`config.mk`:
```
export PLATFORM = asap7
export DESIGN_NAME = tree_adder_acc_ctrl
export DESIGN_NICKNAME = d
export VERILOG_FILES = /design/src/rtl/tree_adder_acc_ctrl.sv
export SDC_FILE = /design/constraint.sdc
export NUM_CORES = 1
export LEC_CHECK = 0
export ABC_CLOCK_PERIOD_IN_PS = 460
export BUFFER_PORTS_ARGS = -buffer_cell BUFx2_ASAP7_75t_R
export CAP_MARGIN = 20
export CORE_MARGIN = 0.5
export CORE_UTILIZATION = 49
export CORNER = TC
export DETAILED_ROUTE_END_ITERATION = 16
export PLACE_DENSITY = 0.79
export SYNTH_ARGS = -nofsm -noshare
export SYNTH_HDL_FRONTEND = slang
export SYNTH_SLANG_ARGS = --single-unit
```
`constraint.sdc`:
```
# times in ps, capacitances in fF
create_clock -name i_clk -period 460 [get_ports i_clk]
set_input_delay 0 -clock i_clk [delete_from_list [all_inputs] [get_ports i_clk]]
set_output_delay 0 -clock i_clk [all_outputs]
set_load 5 [all_outputs]
```
`src/rtl/tree_adder_acc_ctrl.sv`:
```
// Sequencer for a pipelined tree adder: forwards accepted beats to the adder,
// sums the returned partial sums into one frame total and hands it downstream.
module tree_adder_acc_ctrl #(
    parameter  int IDW       = 10,
    parameter  int DATA_NUM  = 8,
    localparam int TA_ODW    = IDW + $clog2(DATA_NUM),
    parameter  int ACC_DW    = 24,
    parameter  int MAX_BEATS = 16,
    parameter  int PEND_DW   = 4,
    localparam int CNT_W     = $clog2(MAX_BEATS + 1)
) (
    input  logic                    i_clk,
    input  logic                    i_rst,
    input  logic                    i_vld,
    output logic                    o_rdy,
    input  logic [DATA_NUM*IDW-1:0] i_data,
    input  logic                    i_last,
    output logic                    o_ta_vld,
    output logic [DATA_NUM*IDW-1:0] o_ta_data,
    input  logic                    i_ta_vld,
    input  logic [TA_ODW-1:0]       i_ta_reslt,
    output logic                    o_sum_vld,
    input  logic                    i_sum_rdy,
    output logic [ACC_DW-1:0]       o_sum,
    output logic [CNT_W-1:0]        o_beat_cnt,
    output logic                    o_ovf,
    output logic                    o_trunc,
    output logic                    o_err
);

    typedef enum logic [1:0] {IDLE, ACCUM, DRAIN, HOLD} state_t;

    state_t              state;
    state_t              state_nxt;
    logic [PEND_DW-1:0]  pending;
    logic [ACC_DW-1:0]   acc;
    logic [ACC_DW:0]     acc_add;
    logic [CNT_W-1:0]    beat_cnt;
    logic [ACC_DW-1:0]   sum_q;
    logic                ovf_flag;
    logic                trunc_flag;
    logic                err_q;
    logic                accept;
    logic                result_ok;
    logic                forced;
    logic                last_eff;
    logic                hold_release;
    logic                drain_done;

    assign accept       = i_vld & o_rdy;
    // A result with nothing in flight only counts if a beat is accepted the
    // same cycle, which is the zero-latency adder case.
    assign result_ok    = i_ta_vld & ((pending != '0) | accept);
    assign forced       = (beat_cnt == CNT_W'(MAX_BEATS - 1));
    assign last_eff     = i_last | forced;
    assign hold_release = (state == HOLD) & i_sum_rdy;
    assign drain_done   = (state == DRAIN) & (pending == '0);
    assign acc_add      = {1'b0, acc} + {{(ACC_DW + 1 - TA_ODW){1'b0}}, i_ta_reslt};

    assign o_ta_vld     = accept;
    assign o_ta_data    = i_data;
    assign o_sum        = sum_q;
    assign o_beat_cnt   = beat_cnt;
    assign o_err        = err_q;

    always_ff @(posedge i_clk) begin
        if (i_rst) begin
            state <= IDLE;
        end else begin
            state <= state_nxt;
        end
    end

    always_comb begin
        state_nxt = state;
        case (state)
            IDLE:    if (accept) state_nxt = last_eff ? DRAIN : ACCUM;
            ACCUM:   if (accept && last_eff) state_nxt = DRAIN;
            DRAIN:   if (pending == '0) state_nxt = HOLD;
            HOLD:    if (i_sum_rdy) state_nxt = IDLE;
            default: state_nxt = IDLE;
        endcase
    end

    // Ready is held low during reset itself, not only once the state settles.
    always_comb begin
        o_rdy     = 1'b0;
        o_sum_vld = 1'b0;
        o_ovf     = 1'b0;
        o_trunc   = 1'b0;
        case (state)
            IDLE, ACCUM: o_rdy = ~i_rst;
            HOLD: begin
                o_sum_vld = 1'b1;
                o_ovf     = ovf_flag;
                o_trunc   = trunc_flag;
            end
            default: ;
        endcase
    end

    always_ff @(posedge i_clk) begin
        if (i_rst) begin
            pending <= '0;
        end else begin
            case ({accept, result_ok})
                2'b10:   pending <= pending + PEND_DW'(1);
                2'b01:   pending <= pending - PEND_DW'(1);
                default: pending <= pending;
            endcase
        end
    end

    always_ff @(posedge i_clk) begin
        if (i_rst) begin
            acc      <= '0;
            ovf_flag <= 1'b0;
        end else if (hold_release) begin
            acc      <= '0;
            ovf_flag <= 1'b0;
        end else if (result_ok) begin
            acc <= acc_add[ACC_DW-1:0];
            if (acc_add[ACC_DW]) ovf_flag <= 1'b1;
        end
    end

    always_ff @(posedge i_clk) begin
        if (i_rst) begin
            beat_cnt   <= '0;
            trunc_flag <= 1'b0;
        end else if (hold_release) begin
            beat_cnt   <= '0;
            trunc_flag <= 1'b0;
        end else if (accept) begin
            if (beat_cnt < CNT_W'(MAX_BEATS)) beat_cnt <= beat_cnt + CNT_W'(1);
            if (forced && !i_last) trunc_flag <= 1'b1;
        end
    end

    always_ff @(posedge i_clk) begin
        if (i_rst) begin
            sum_q <= '0;
            err_q <= 1'b0;
        end else begin
            if (drain_done) sum_q <= acc;
            if (i_ta_vld && !result_ok) err_q <= 1'b1;
        end
    end

endmodule
```
After elaboration in Yosys (flattened, before gate mapping)
Cells that the tools add are included.
Storage, ports and cells
  output and inout port bits: 115
  register bits: 62
  bits of input ports: 99
  word-level logic and storage cells: 56
Operators by class
  mux-type cells: 11
  bitwise operators: 7
  add/subtract/negate cells: 4
  reduce and logical (&&, ||, !) cells: 15
  magnitude comparators: 1
  equal/unequal tests: 10
Operators with widths (number)
  24-bit by 13-bit adder with 25-bit output: 1
  2-bit 2-to-1 mux: 5
  2-bit case mux with 4 select lines: 1
  4-bit case mux with 2 select lines: 1
  2-bit equality test (second input constant): 3
  2-bit != test (second input constant): 3
  2-bit AND reduction: 3
  5-bit by 1-bit adder with 5-bit output (second input constant): 1
  5-bit by 4-bit equality test with 1-bit output (second input constant): 1
  5-bit less-than comparator (second input constant): 1
  4-bit by 1-bit adder with 4-bit output (second input constant): 1
  1-bit AND: 4
  2-bit by 1-bit equality test with 1-bit output (second input constant): 2
  4-bit logical NOT: 1
  1-bit 2-to-1 mux: 4
  4-bit AND reduction: 1
  4-bit nonzero test: 1
  2-bit OR reduction: 2
  4-bit by 1-bit subtractor with 4-bit output (second input constant): 1
  1-bit logical AND: 3
  1-bit logical NOT: 2
  2-bit logical NOT: 1
  2-bit by 1-bit != test with 1-bit output (second input constant): 1
  1-bit OR: 2
  2 further kinds: 2

Logic depth before layout (Yosys ltp)
Gate-level depths: netlist of the first run.
  depth after elaboration: 8
  gate-level depth with buffers: 12
  gate-level depth less buffers: 11

Worst setup path after synthesis of the first run
OpenSTA, ideal clock, no wires.
  path kind: register to register
  start: reg state[1]
  end: reg pending[3]
  stages on the path, launching flop included: 13
  path buffers: 1
  library setup time: 20.1 ps
  period minus slack after synthesis: 409.0 ps
  arrival time: 388.9 ps
  required time: 439.9 ps
  path slack: 51.0 ps
  cell sequence: DFFHQNx1 > INVx1 > OR3x1 > BUFx2 > INVx1 > OR3x1 > INVx1 > FAx1 > FAx1 > OR4x1 > OA21x2 > XNOR2x2 > NOR2x1
On the way
  cells in the longest elaborated chain, start to end: 8
  elaborated cells between the ends (all ways): 11
  classes of those cells: eq/ne (3); mux (2); bitwise (3); reduce/logical (3)
RTL lines
  start, declared: line 33  | state_t state;
  start signal, assigned: line 70  | state <= state_nxt;
  2-bit by 1-bit equality test with 1-bit output / 2-bit logical NOT (equally long branches): line 91  | case (state)
  2-bit OR reduction *: line 91
  1-bit 2-to-1 mux *: line 91
  1-bit AND *: line 50  | assign accept = i_vld & o_rdy;
  via o_ta_vld: line 18  | output logic o_ta_vld,
  1-bit OR: line 53  | assign result_ok = i_ta_vld & ((pending != '0) | accept);
  1-bit AND: line 53
  2-bit by 1-bit equality test with 1-bit output / 2-bit equality test (equally long branches): line 106  | case ({accept, result_ok})
  4-bit case mux with 2 select lines / 2-bit nonzero test (equally long branches)
  end signal, assigned: line 107  | 2'b10: pending <= pending + PEND_DW'(1);
  end signal, assigned: line 108  | 2'b01: pending <= pending - PEND_DW'(1);
  end signal, assigned: line 109  | default: pending <= pending;
  end, declared: line 35  | logic [PEND_DW-1:0] pending;
The timed path passes the listed nets; every way through them passes the cells marked *.
A chain may end at the register's enable or synchronous reset.

Final worst setup path of the first run
  start: reg state[1]
  end: reg pending[3]
On the way
  cells in the longest elaborated chain, start to end: 8
  elaborated cells between the ends (all ways): 11
  classes of those cells: eq/ne (3); mux (2); bitwise (3); reduce/logical (3)
RTL lines (line)
  2-bit by 1-bit equality test with 1-bit output / 2-bit logical NOT (equally long branches): 91
  2-bit OR reduction *: 91
  1-bit 2-to-1 mux *: 91
  1-bit AND *: 50
  1-bit OR: 53
  1-bit AND: 53
  2-bit by 1-bit equality test with 1-bit output / 2-bit equality test (equally long branches): 106
  4-bit case mux with 2 select lines / 2-bit nonzero test (equally long branches)
Mark *: on every way between the ends. The rest lies on a longest branch, timed or not.

==> metrics.txt, run 1 <==
Syn Area/Cell=0.1165 um^2; Slew Viols, Final=0; Layout Nets=580; vias=~3800; Most common cell on crit path=INVx1; CP Launch Point=state[1]$_SDFFE_PP0P_; DIE AREA=139.6 um^2; htree depth=3; TritonCTS clock tree=built; # diodes=0; Final Cycle Share=0.9457; top cells by area, synth=DFFHQNx1 (32%), BUFx2 (12%), OA211x2 (7.5%), XNOR2x2 (5.9%), NAND2x1 (5.3%); startpoint types=register; crit-path cells=INVx1 > OR3x1 > INVx1 > OR3x1 > INVx1 > FAx1 > FAx1 > OR4x1 > OA21x2 > XNOR2x2 > NOR2x1 > BUFx2; Worst-path clk slew=20 ps; Die Wd=between 10 and 15 um; # port buffers=53; max cap viols=0; Starting Density=0.5065; maximum vdd drop=roughly 4.8 mV; Crit-path slowest cell=DFFHQNx1; post-layout util=0.5253; RSZ-0062 raised after global routing=false; post-cts resize count=0; leading cell type by number of instances after synthesis=BUFx2; share of cells above drive strength 1=0.4438; Overflow after GRT=0; syn nets=594; Post-route DRC=0; reg2reg path depth=12; Die H=11.82 um; First DRT Iteration DRCs=90; Power Dens Cells=9646 nW/um^2; setup TNS=0 ps; worst skew pair latency=60 ps; CP Capture Point=pending[3]$_SDFFE_PP0P_; Gate Count Post-Synth=492; clk sink count=62; Via density=~7; critical path peak fanout=8; WL final=933 um; I/O pins=214; FP Rows=39; vias in the first global route=3505; Hold/Removal Path Class=input pin to output pin; Setup-failing EPs final=0; top_reg_cell synth=DFFHQNx1; Yosys top cell area share=0.3154; Max Clk Rate=roughly 2300 MHz; WP data arrival=484 ps; worst clock skew=3.265 ps; final RePlAce weighted congestion=0.5028; Setup CP Type=register to register; FF+latch count, synth=62; setup ws final=about 25 ps; router iterations before antenna repair=4; worst r2r dst=pending[3]$_SDFFE_PP0P_; worst slack, placed=between 40 and 50 ps; register area share after synthesis=0.3154; total CTS buffers=9; Synth area leader=DFFHQNx1; run status=completed; post-layout power=~0.00057 W; Hold Violations, Final=0; Worst Max-Slew Pin Slew=160.2 ps; clock buffer depth=2; CP endpoint kind=register; synth unique cells=36; post-layout minimum cycle time=435.0 ps; synthesized cell area=~57 um^2; GR Util All Layers=0.08426; Critical Path RT=509 ps; R2R Setup Slk=25 ps; slowest stage delay, CP=74 ps; area grow syn2layout=3.714%; WL per Instance=1.672 um; Clk Tree Root Cell=BUFx4; DP Wirelength=702.6 um; Final ANT Viol Nets=0; most frequent cells after synthesis=BUFx2 (93), INVx1 (66), DFFHQNx1 (62), OA211x2 (37), NAND2x1 (35); Core ar.=113.2 um^2; Synth warnings=1; ys async rst share=0; slew margin rel.=0.4993; global-route wire length before repair=1549 um; Lkg Pwr=55.24 nW; Reg-to-Reg Start=state[1]$_SDFFE_PP0P_; largest net degree at the start of global routing=35
==> timing repair <==
action	in CTS	in global routing
setup buffers	0	0
endpoints found under the hold margin	17	1
hold buffers	14	1
==> routing by layer <==
layer,up-vias,track usage,wire length (um)
M1,1503,-,-
M2,1975,0.1782,349
M3,142,0.1676,441
M4,163,0.03262,85
M5,18,0.03185,54
M6,0,0.005639,2
M7,-,0,0
==> worst min-delay path by stage <==
| stage | cells after the start | start | to | slack (ps) |
|---|---|---|---|---|
| after floorplan | 1 | i_rst | pending[3]$_SDFFE_PP0P_ | -3 |
| after global placement | 0 | i_data[10] | o_ta_data[10] | 0.1 |
| after detailed placement | 0 | i_data[10] | o_ta_data[10] | 0.1 |
| after CTS | 0 | i_data[10] | o_ta_data[10] | 0.1 |
| after global routing | 0 | i_data[25] | o_ta_data[25] | 0.1 |
| final | 0 | i_data[30] | o_ta_data[30] | 0.1 |
==> state kept, by name, summed over array words and instances (netlist names) <==
register / cells
o_sum: 24
trunc_flag: 1
state: 2
acc: 24
ovf_flag: 1
pending: 4
o_beat_cnt: 5
o_err: 1
==> stage by stage <==
stage                     cells  hold WS, ps  area, um^2
final                       558       0.1005       59.44
after global routing        558       0.1147       59.44
after CTS                   556       0.1027       59.22
after detailed placement    529       0.1027       56.64
after global placement      528       0.1027       56.50
after floorplan             492       -2.859       57.31
==> kinds of logic (layout without fill, tap and decap cells) <==
kind of cell,Yosys count,count (layout),synth area share
AOI/OAI and AO/OA,100,100,0.2030
adders and majority gates,8,8,0.02213
buffers and inverters,165,153,0.1778
xor gates and xnor gates,24,24,0.06716
and+or+nand+nor,133,133,0.2144
DFF,62,62,0.3154
==> critical path: cells and delay by family (launching register included) <==
kind                     cells  cell delay, ps
AND/OR/NAND/NOR              4             140
buffers and inverters        4              91
flip-flops                   1              74
adder cells (fa/ha/maj)      2              68
XOR/XNOR                     1              27
AO/OA/AOI/OAI                1              20
==> power breakdown <==
| group | switching (W) | total (W) | internal [W] | leakage, nW |
|---|---|---|---|---|
| clock | 0.0000528 | 0.000114 | 0.0000611 | 1.96 |
| combinational | 0.000122 | 0.000236 | 0.000114 | 39.6 |
| sequential | 0.0000231 | 0.000224 | 0.000201 | 13.7 |
| total | 0.000198 | 0.000573 | 0.000375 | 55.2 |
==> layout by cell type, fill, tap and decap left out, types with 5 or more instances in the layout <==
cell type	Yosys	layout
OR3x1	13	13
INVx1	66	66
OAI21x1	8	8
OR2x2	5	5
MAJx2	5	5
AND2x2	33	33
AND4x1	8	8
BUFx2	93	68
AND3x1	16	16
OA211x2	37	37
NOR2x1	11	11
DFFHQNx1	62	62
NAND2x1	35	35
AO21x1	13	13
BUFx4	0	9
OA21x2	17	17
XNOR2x2	21	21
AOI21x1	9	9
==> final cells by class <==
type / instances / area (um^2)
timing repair buffer: 71 / 5.395
multi-input combinational: 265 / 29.04
inverter: 69 / 3.091
clock buffer: 13 / 1.560
fill: 573 / 53.71
sequential: 62 / 18.08
tap: 78 / 2.274
Power figures use the tool's default switching activity.
==> inputs of run 2 (changes only) <==
CELL_PAD_IN_SITES_DETAIL_PLACEMENT = 1   (was unset)
CELL_PAD_IN_SITES_GLOBAL_PLACEMENT = 2   (was unset)
CORE_UTILIZATION = 28   (was 49)
GPL_ROUTABILITY_DRIVEN = 1   (was unset)
==> run 2 against run 1 <==
Compared with the run above: cell area up 1.3%; first-iteration DRC count decreased by 11%; non-clock buffer count is 3 higher; hold slack barely moved; wire length rose by 13%; via count decreased by 0.53%; sequential share of layout area decreased by 0.38 points; power fell by 0.74%; clock skew is 0.72 ps higher; critical path type unchanged.
==> metrics.txt, run 2 (synthesis results as in run 1) <==
vias=3781 (-0.53%); Critical Path RT=514 ps (+6 ps); startpoint types=register; clock buffer depth=2 (unchanged); WL per Instance=1.786 um (+6.8%); Lkg Pwr=54.80 nW (-0.81%); Final Cycle Share=0.9172 (-0.02851); max cap viols=0 (unchanged); run status=completed; Setup-failing EPs final=0 (unchanged); htree depth=3 (unchanged); post-CTS setup buffers=0 (unchanged); GR Util All Layers=0.05762 (-0.02663); I/O pins=214 (unchanged); Layout Nets=583 (+0.52%); hold_ws=0.1014 ps (+0.0009100 ps); worst clock skew=3.984 ps (+0.7192 ps); critical path peak fanout=8 (unchanged); DIE AREA=234.3 um^2 (+68%); maximum vdd drop=2.060 mV (-57%); worst skew pair latency=62 ps (+2 ps); First DRT Iteration DRCs=80 (-11%); post-layout minimum cycle time=421.9 ps (-13.11 ps); TritonCTS clock tree=built; Slew Viols, Final=0 (unchanged); RSZ-0062 raised after global routing=false; largest net degree at the start of global routing=49 (+40%); Worst Max-Slew Pin Slew=173.1 ps (+12.84 ps); Setup CP Type=register to register; slew margin rel.=0.4592 (-0.04013); Die H=15.31 um (+30%); Clk Tree Root Cell=BUFx4; total CTS buffers=9 (unchanged); commonest non-fill, non-tap cells in the layout=BUFx2 (73), INVx1 (66), DFFHQNx1 (62); vias in the first global route=3702 (+5.6%); share of cells above drive strength 1=0.4506 (+0.006867); commonest non-fill, non-tap cell in the layout=BUFx2; Post-route DRC=0 (unchanged); # port buffers=53 (unchanged); Worst-path clk slew=22 ps (+2 ps); Overflow after GRT=0 (unchanged); Starting Density=0.2863 (-0.2202); WL final=1054 um (+13%); Max Clk Rate=2370 MHz (+3.1%); FP Rows=52 (+33%); DP Wirelength=783.2 um (+11%); Core ar.=200.2 um^2 (+77%); clk sink count=62 (unchanged); WP data arrival=476 ps (-7 ps); area grow syn2layout=5.037%; Die Wd=15.31 um (+30%); global-route wire length before repair=1717 um (+11%); Power Dens Cells=9454 nW/um^2 (-2.0%); # diodes=0 (unchanged); final RePlAce weighted congestion=0.5064 (+0.72%); Hold/Removal Path Class=input pin to output pin; Via density=6.408 (-5.9%); Hold Violations, Final=0 (unchanged); CP endpoint kind=register; router iterations before antenna repair=2 (-2); setup TNS=0 ps (unchanged); Final ANT Viol Nets=0 (unchanged)
==> run 2: stage by stage <==
| stage | cells | setup WS (ps) | area (um^2) | total power (W) | utilization |
|---|---|---|---|---|---|
| floorplan | 492 | 51.00 | 57.31 | 0.0004632 | - |
| global placement | 556 | 63.83 | 57.37 | 0.0004606 | 0.2866 |
| detailed placement | 556 | 49.87 | 57.37 | 0.0004636 | 0.2866 |
| CTS | 590 | 37.45 | 60.20 | 0.0005738 | 0.3008 |
| global route | 590 | 17.00 | 60.20 | 0.0005927 | 0.3008 |
| finish | 590 | 38.10 | 60.20 | 0.0005691 | 0.3008 |
==> run 2: final cells by class <==
type | instances | area, um^2
fill | 1140 | 140.0
timing repair buffer | 74 | 5.438
clock buffer | 13 | 1.298
multi-input combinational | 265 | 29.04
tap | 104 | 3.033
inverter | 69 | 3.091
sequential | 62 | 18.08
clock inverter | 3 | 0.2187
==> run 2: report_power, final <==
part	total, W	internal [W]	switching, W
Combinational	0.000236	0.000113	0.000123
Clock	0.000110	0.0000498	0.0000599
Sequential	0.000223	0.000200	0.0000231
Total	0.000569	0.000363	0.000206
==> run 2: timing repair <==
action                                  in CTS  in global routing
resized for setup                            0                  0
hold buffers                                18                  0
endpoints found under the hold margin       11                  0
endpoints found under the setup margin       0                  0
==> run 2: worst paths after layout <==
kind	start	endpoint	slack, ps	depth (start not counted)
max reg2reg	state[1]$_SDFFE_PP0P_	pending[3]$_SDFFE_PP0P_	38	12
min reg2reg	o_beat_cnt[4]$_SDFFE_PP0P_	o_beat_cnt[4]$_SDFFE_PP0P_	58	1
min	i_data[37]	o_ta_data[37]	0.1	0
max	state[1]$_SDFFE_PP0P_	pending[3]$_SDFFE_PP0P_	38	12
==> run 2: metal layers <==
layer  vias to the layer above  wire [um]  global-route usage
M7                           -          0                   0
M6                           0          3            0.003662
M5                          26         55             0.02931
M4                         140         77             0.01867
M3                         150        482              0.1099
M2                        1953        435              0.1230
M1                        1512          -                   -
==> run 2: worst max-delay path, stage by stage, from the launching register on <==
cell and delay [ps]:
DFFHQNx1 74, INVx1 22, OR3x1 52, INVx1 32, OR3x1 34, INVx1 17, FAx1 30, FAx1 35
OR4x1 42, OA21x2 19, XNOR2x2 27, NOR2x1 10, BUFx2 18
==> inputs of run 3 (changes only) <==
PLACE_DENSITY = unset   (was 0.79)
PLACE_DENSITY_LB_ADDON = 0.1   (was unset)
==> run 3 against run 2 <==
Compared with the run above: setup slack better by 27 ps; sequential share of layout area is 0.96 points lower; hold slack hardly changed; cell area is 3.3% higher; die area stayed put; critical path depth stayed put; via count is 1.0% lower; power is 16% higher; clock power is 79% higher; largest power group unchanged.
==> metrics.txt, run 3 (synthesis results as in run 1) <==
critical path peak fanout=6 (-2); clk sink count=62 (unchanged); Hold Violations, Final=0 (unchanged); Clk Tree Root Cell=BUFx4; Slew Viols, Final=0 (unchanged); DIE AREA=234.3 um^2 (unchanged); vias in the first global route=3691 (-0.30%); Fillers=1145 (+0.44%); worst r2r dst=pending[3]$_SDFFE_PP0P_; register area=18.08 um^2 (unchanged); run status=completed; area grow syn2layout=8.497%; DP Wirelength=849.7 um (+8.5%); TritonCTS clock tree=built; Die H=15.31 um (unchanged); # diodes=0 (unchanged); setup TNS=0 ps (unchanged); largest net degree at the start of global routing=31 (-37%); Core ar.=200.2 um^2 (unchanged); max cap viols=0 (unchanged); Reg-to-Reg Start=state[1]$_SDFFE_PP0P_; router iterations before antenna repair=3 (+1); GR Util All Layers=0.06310 (+0.005480); Worst-path clk slew=22 ps (about the same); total CTS buffers=9 (unchanged); Starting Density=0.2863 (unchanged); commonest non-fill, non-tap cell in the layout=BUFx2; Die Wd=15.31 um (unchanged); CP Launch Point=state[1]$_SDFFE_PP0P_; maximum vdd drop=1.943 mV (-5.7%); Post-route DRC=0 (unchanged); Hold Crit Start=i_data[11]; WP data arrival=447 ps (-29 ps); post-layout minimum cycle time=395.0 ps (-26.95 ps); I/O pins=214 (unchanged); FP Rows=52 (unchanged); share of cells above drive strength 1=0.4562 (+0.005595); worst skew pair latency=63 ps (about the same); First DRT Iteration DRCs=92 (+15%); Layout Nets=588 (+0.86%); Worst Max-Slew Pin Slew=190.6 ps (+17.56 ps); Overflow after GRT=0 (unchanged); startpoint types=register; Final ANT Viol Nets=0 (unchanged); Multi-input gate area=29.04 um^2 (unchanged); reg2reg path depth=12 (unchanged); global-route wire length before repair=1830 um (+6.6%); Final Cycle Share=0.8586 (-0.05858); worst clock skew=4.018 ps (+0.03449 ps); worst slack, placed=80.43 ps (+30.57 ps); CP Capture Point=pending[3]$_SDFFE_PP0P_; Critical Path RT=512 ps (-2 ps); setup ws final=65.04 ps (+26.95 ps); Max Clk Rate=2532 MHz (+6.8%); vias=3743 (-1.0%); WL per Instance=1.951 um (+9.2%); RSZ-0062 raised after global routing=false; htree depth=3 (unchanged); Via density=6.291 (-1.8%); Setup-failing EPs final=0 (unchanged); WL final=1161 um (+10%); hold_ws=0.1024 ps (+0.0009890 ps); final RePlAce weighted congestion=0.5336 (+5.4%); Power Dens Cells=10620 nW/um^2 (+12%); Lkg Pwr=58.18 nW (+6.2%); Hold/Removal Path Class=input pin to output pin; Setup CP Type=register to register; # port buffers=53 (unchanged); clock buffer depth=2 (unchanged); R2R Setup Slk=65 ps (+27 ps); CP endpoint kind=register; commonest non-fill, non-tap cells in the layout=BUFx2 (72), INVx1 (66), DFFHQNx1 (62); slew margin rel.=0.4043 (-0.05487)
run 3: cell types whose count changed in the layout (fill, tap and decap cells not counted):
cell and change:
BUFx10 +4, BUFx2 -1, BUFx24 +3, BUFx3 +3, BUFx4f -1, INVx3 -3
run 3: repair_timing:
action                                  CTS  global route
endpoints found under the hold margin    17             0
setup buffers                             0             0
resized for setup                         0             0
hold buffers                             19             0
endpoints found under the setup margin    0             0
run 3: worst min-delay path by stage:
| stage | endpoint | slack, ps | depth (start not counted) |
|---|---|---|---|
| after global placement | o_ta_data[10] | 0.1 | 0 |
| after detailed placement | o_ta_data[10] | 0.1 | 0 |
| after floorplan | pending[3]$_SDFFE_PP0P_ | -3 | 1 |
| after CTS | o_ta_data[10] | 0.1 | 0 |
| after global routing | o_ta_data[64] | 0.1 | 0 |
| final | o_ta_data[11] | 0.1 | 0 |
run 3: layer usage:
layer / share of wire / global-route usage / wire [um]
M2: 0.48 / 0.1550 / 553
M3: 0.43 / 0.1120 / 497
M4: 0.050 / 0.01627 / 58
M5: 0.038 / 0.02274 / 44
M6: 0.0052 / 0.007324 / 6
M7: 0 / 0 / 0
run 3: final cells by class:
class	instances	area share
multi-input cells	265	0.4671
clock buffers	16	0.04760
repair buffers	79	0.09613
well taps	104	0.04877
flip-flops and latches	62	0.2907
inverters	69	0.04971
run 3: power by group:
part / switching, W / total [W] / internal (W)
Combinational: 0.000124 / 0.000239 / 0.000115
Clock: 0.0000667 / 0.000197 / 0.000131
Sequential: 0.0000232 / 0.000223 / 0.000200
Total: 0.000214 / 0.000660 / 0.000446
run 3: critical path, stage by stage (launching register included):
cell and delay, ps:
DFFHQNx1 74, INVx1 23, OR3x1 34, INVx1 23, OR3x1 33, INVx1 17, FAx1 30, FAx1 33
OR4x1 42, OA21x2 19, XNOR2x2 26, NOR2x1 10, BUFx2 18
run 3: through the flow:
| stage | utilization | power, W | std cells | instance area [um^2] |
|---|---|---|---|---|
| 3_3_place_gp | 0.2880 | 0.0004671 | 559 | 57.63 |
| 6_report | 0.3107 | 0.0006602 | 595 | 62.18 |
| 5_1_grt | 0.3107 | 0.0006853 | 595 | 62.18 |
| 3_5_place_dp | 0.2890 | 0.0004685 | 560 | 57.84 |
| 2_1_floorplan | - | 0.0004632 | 492 | 57.31 |
| 4_1_cts | 0.3107 | 0.0006670 | 595 | 62.18 |
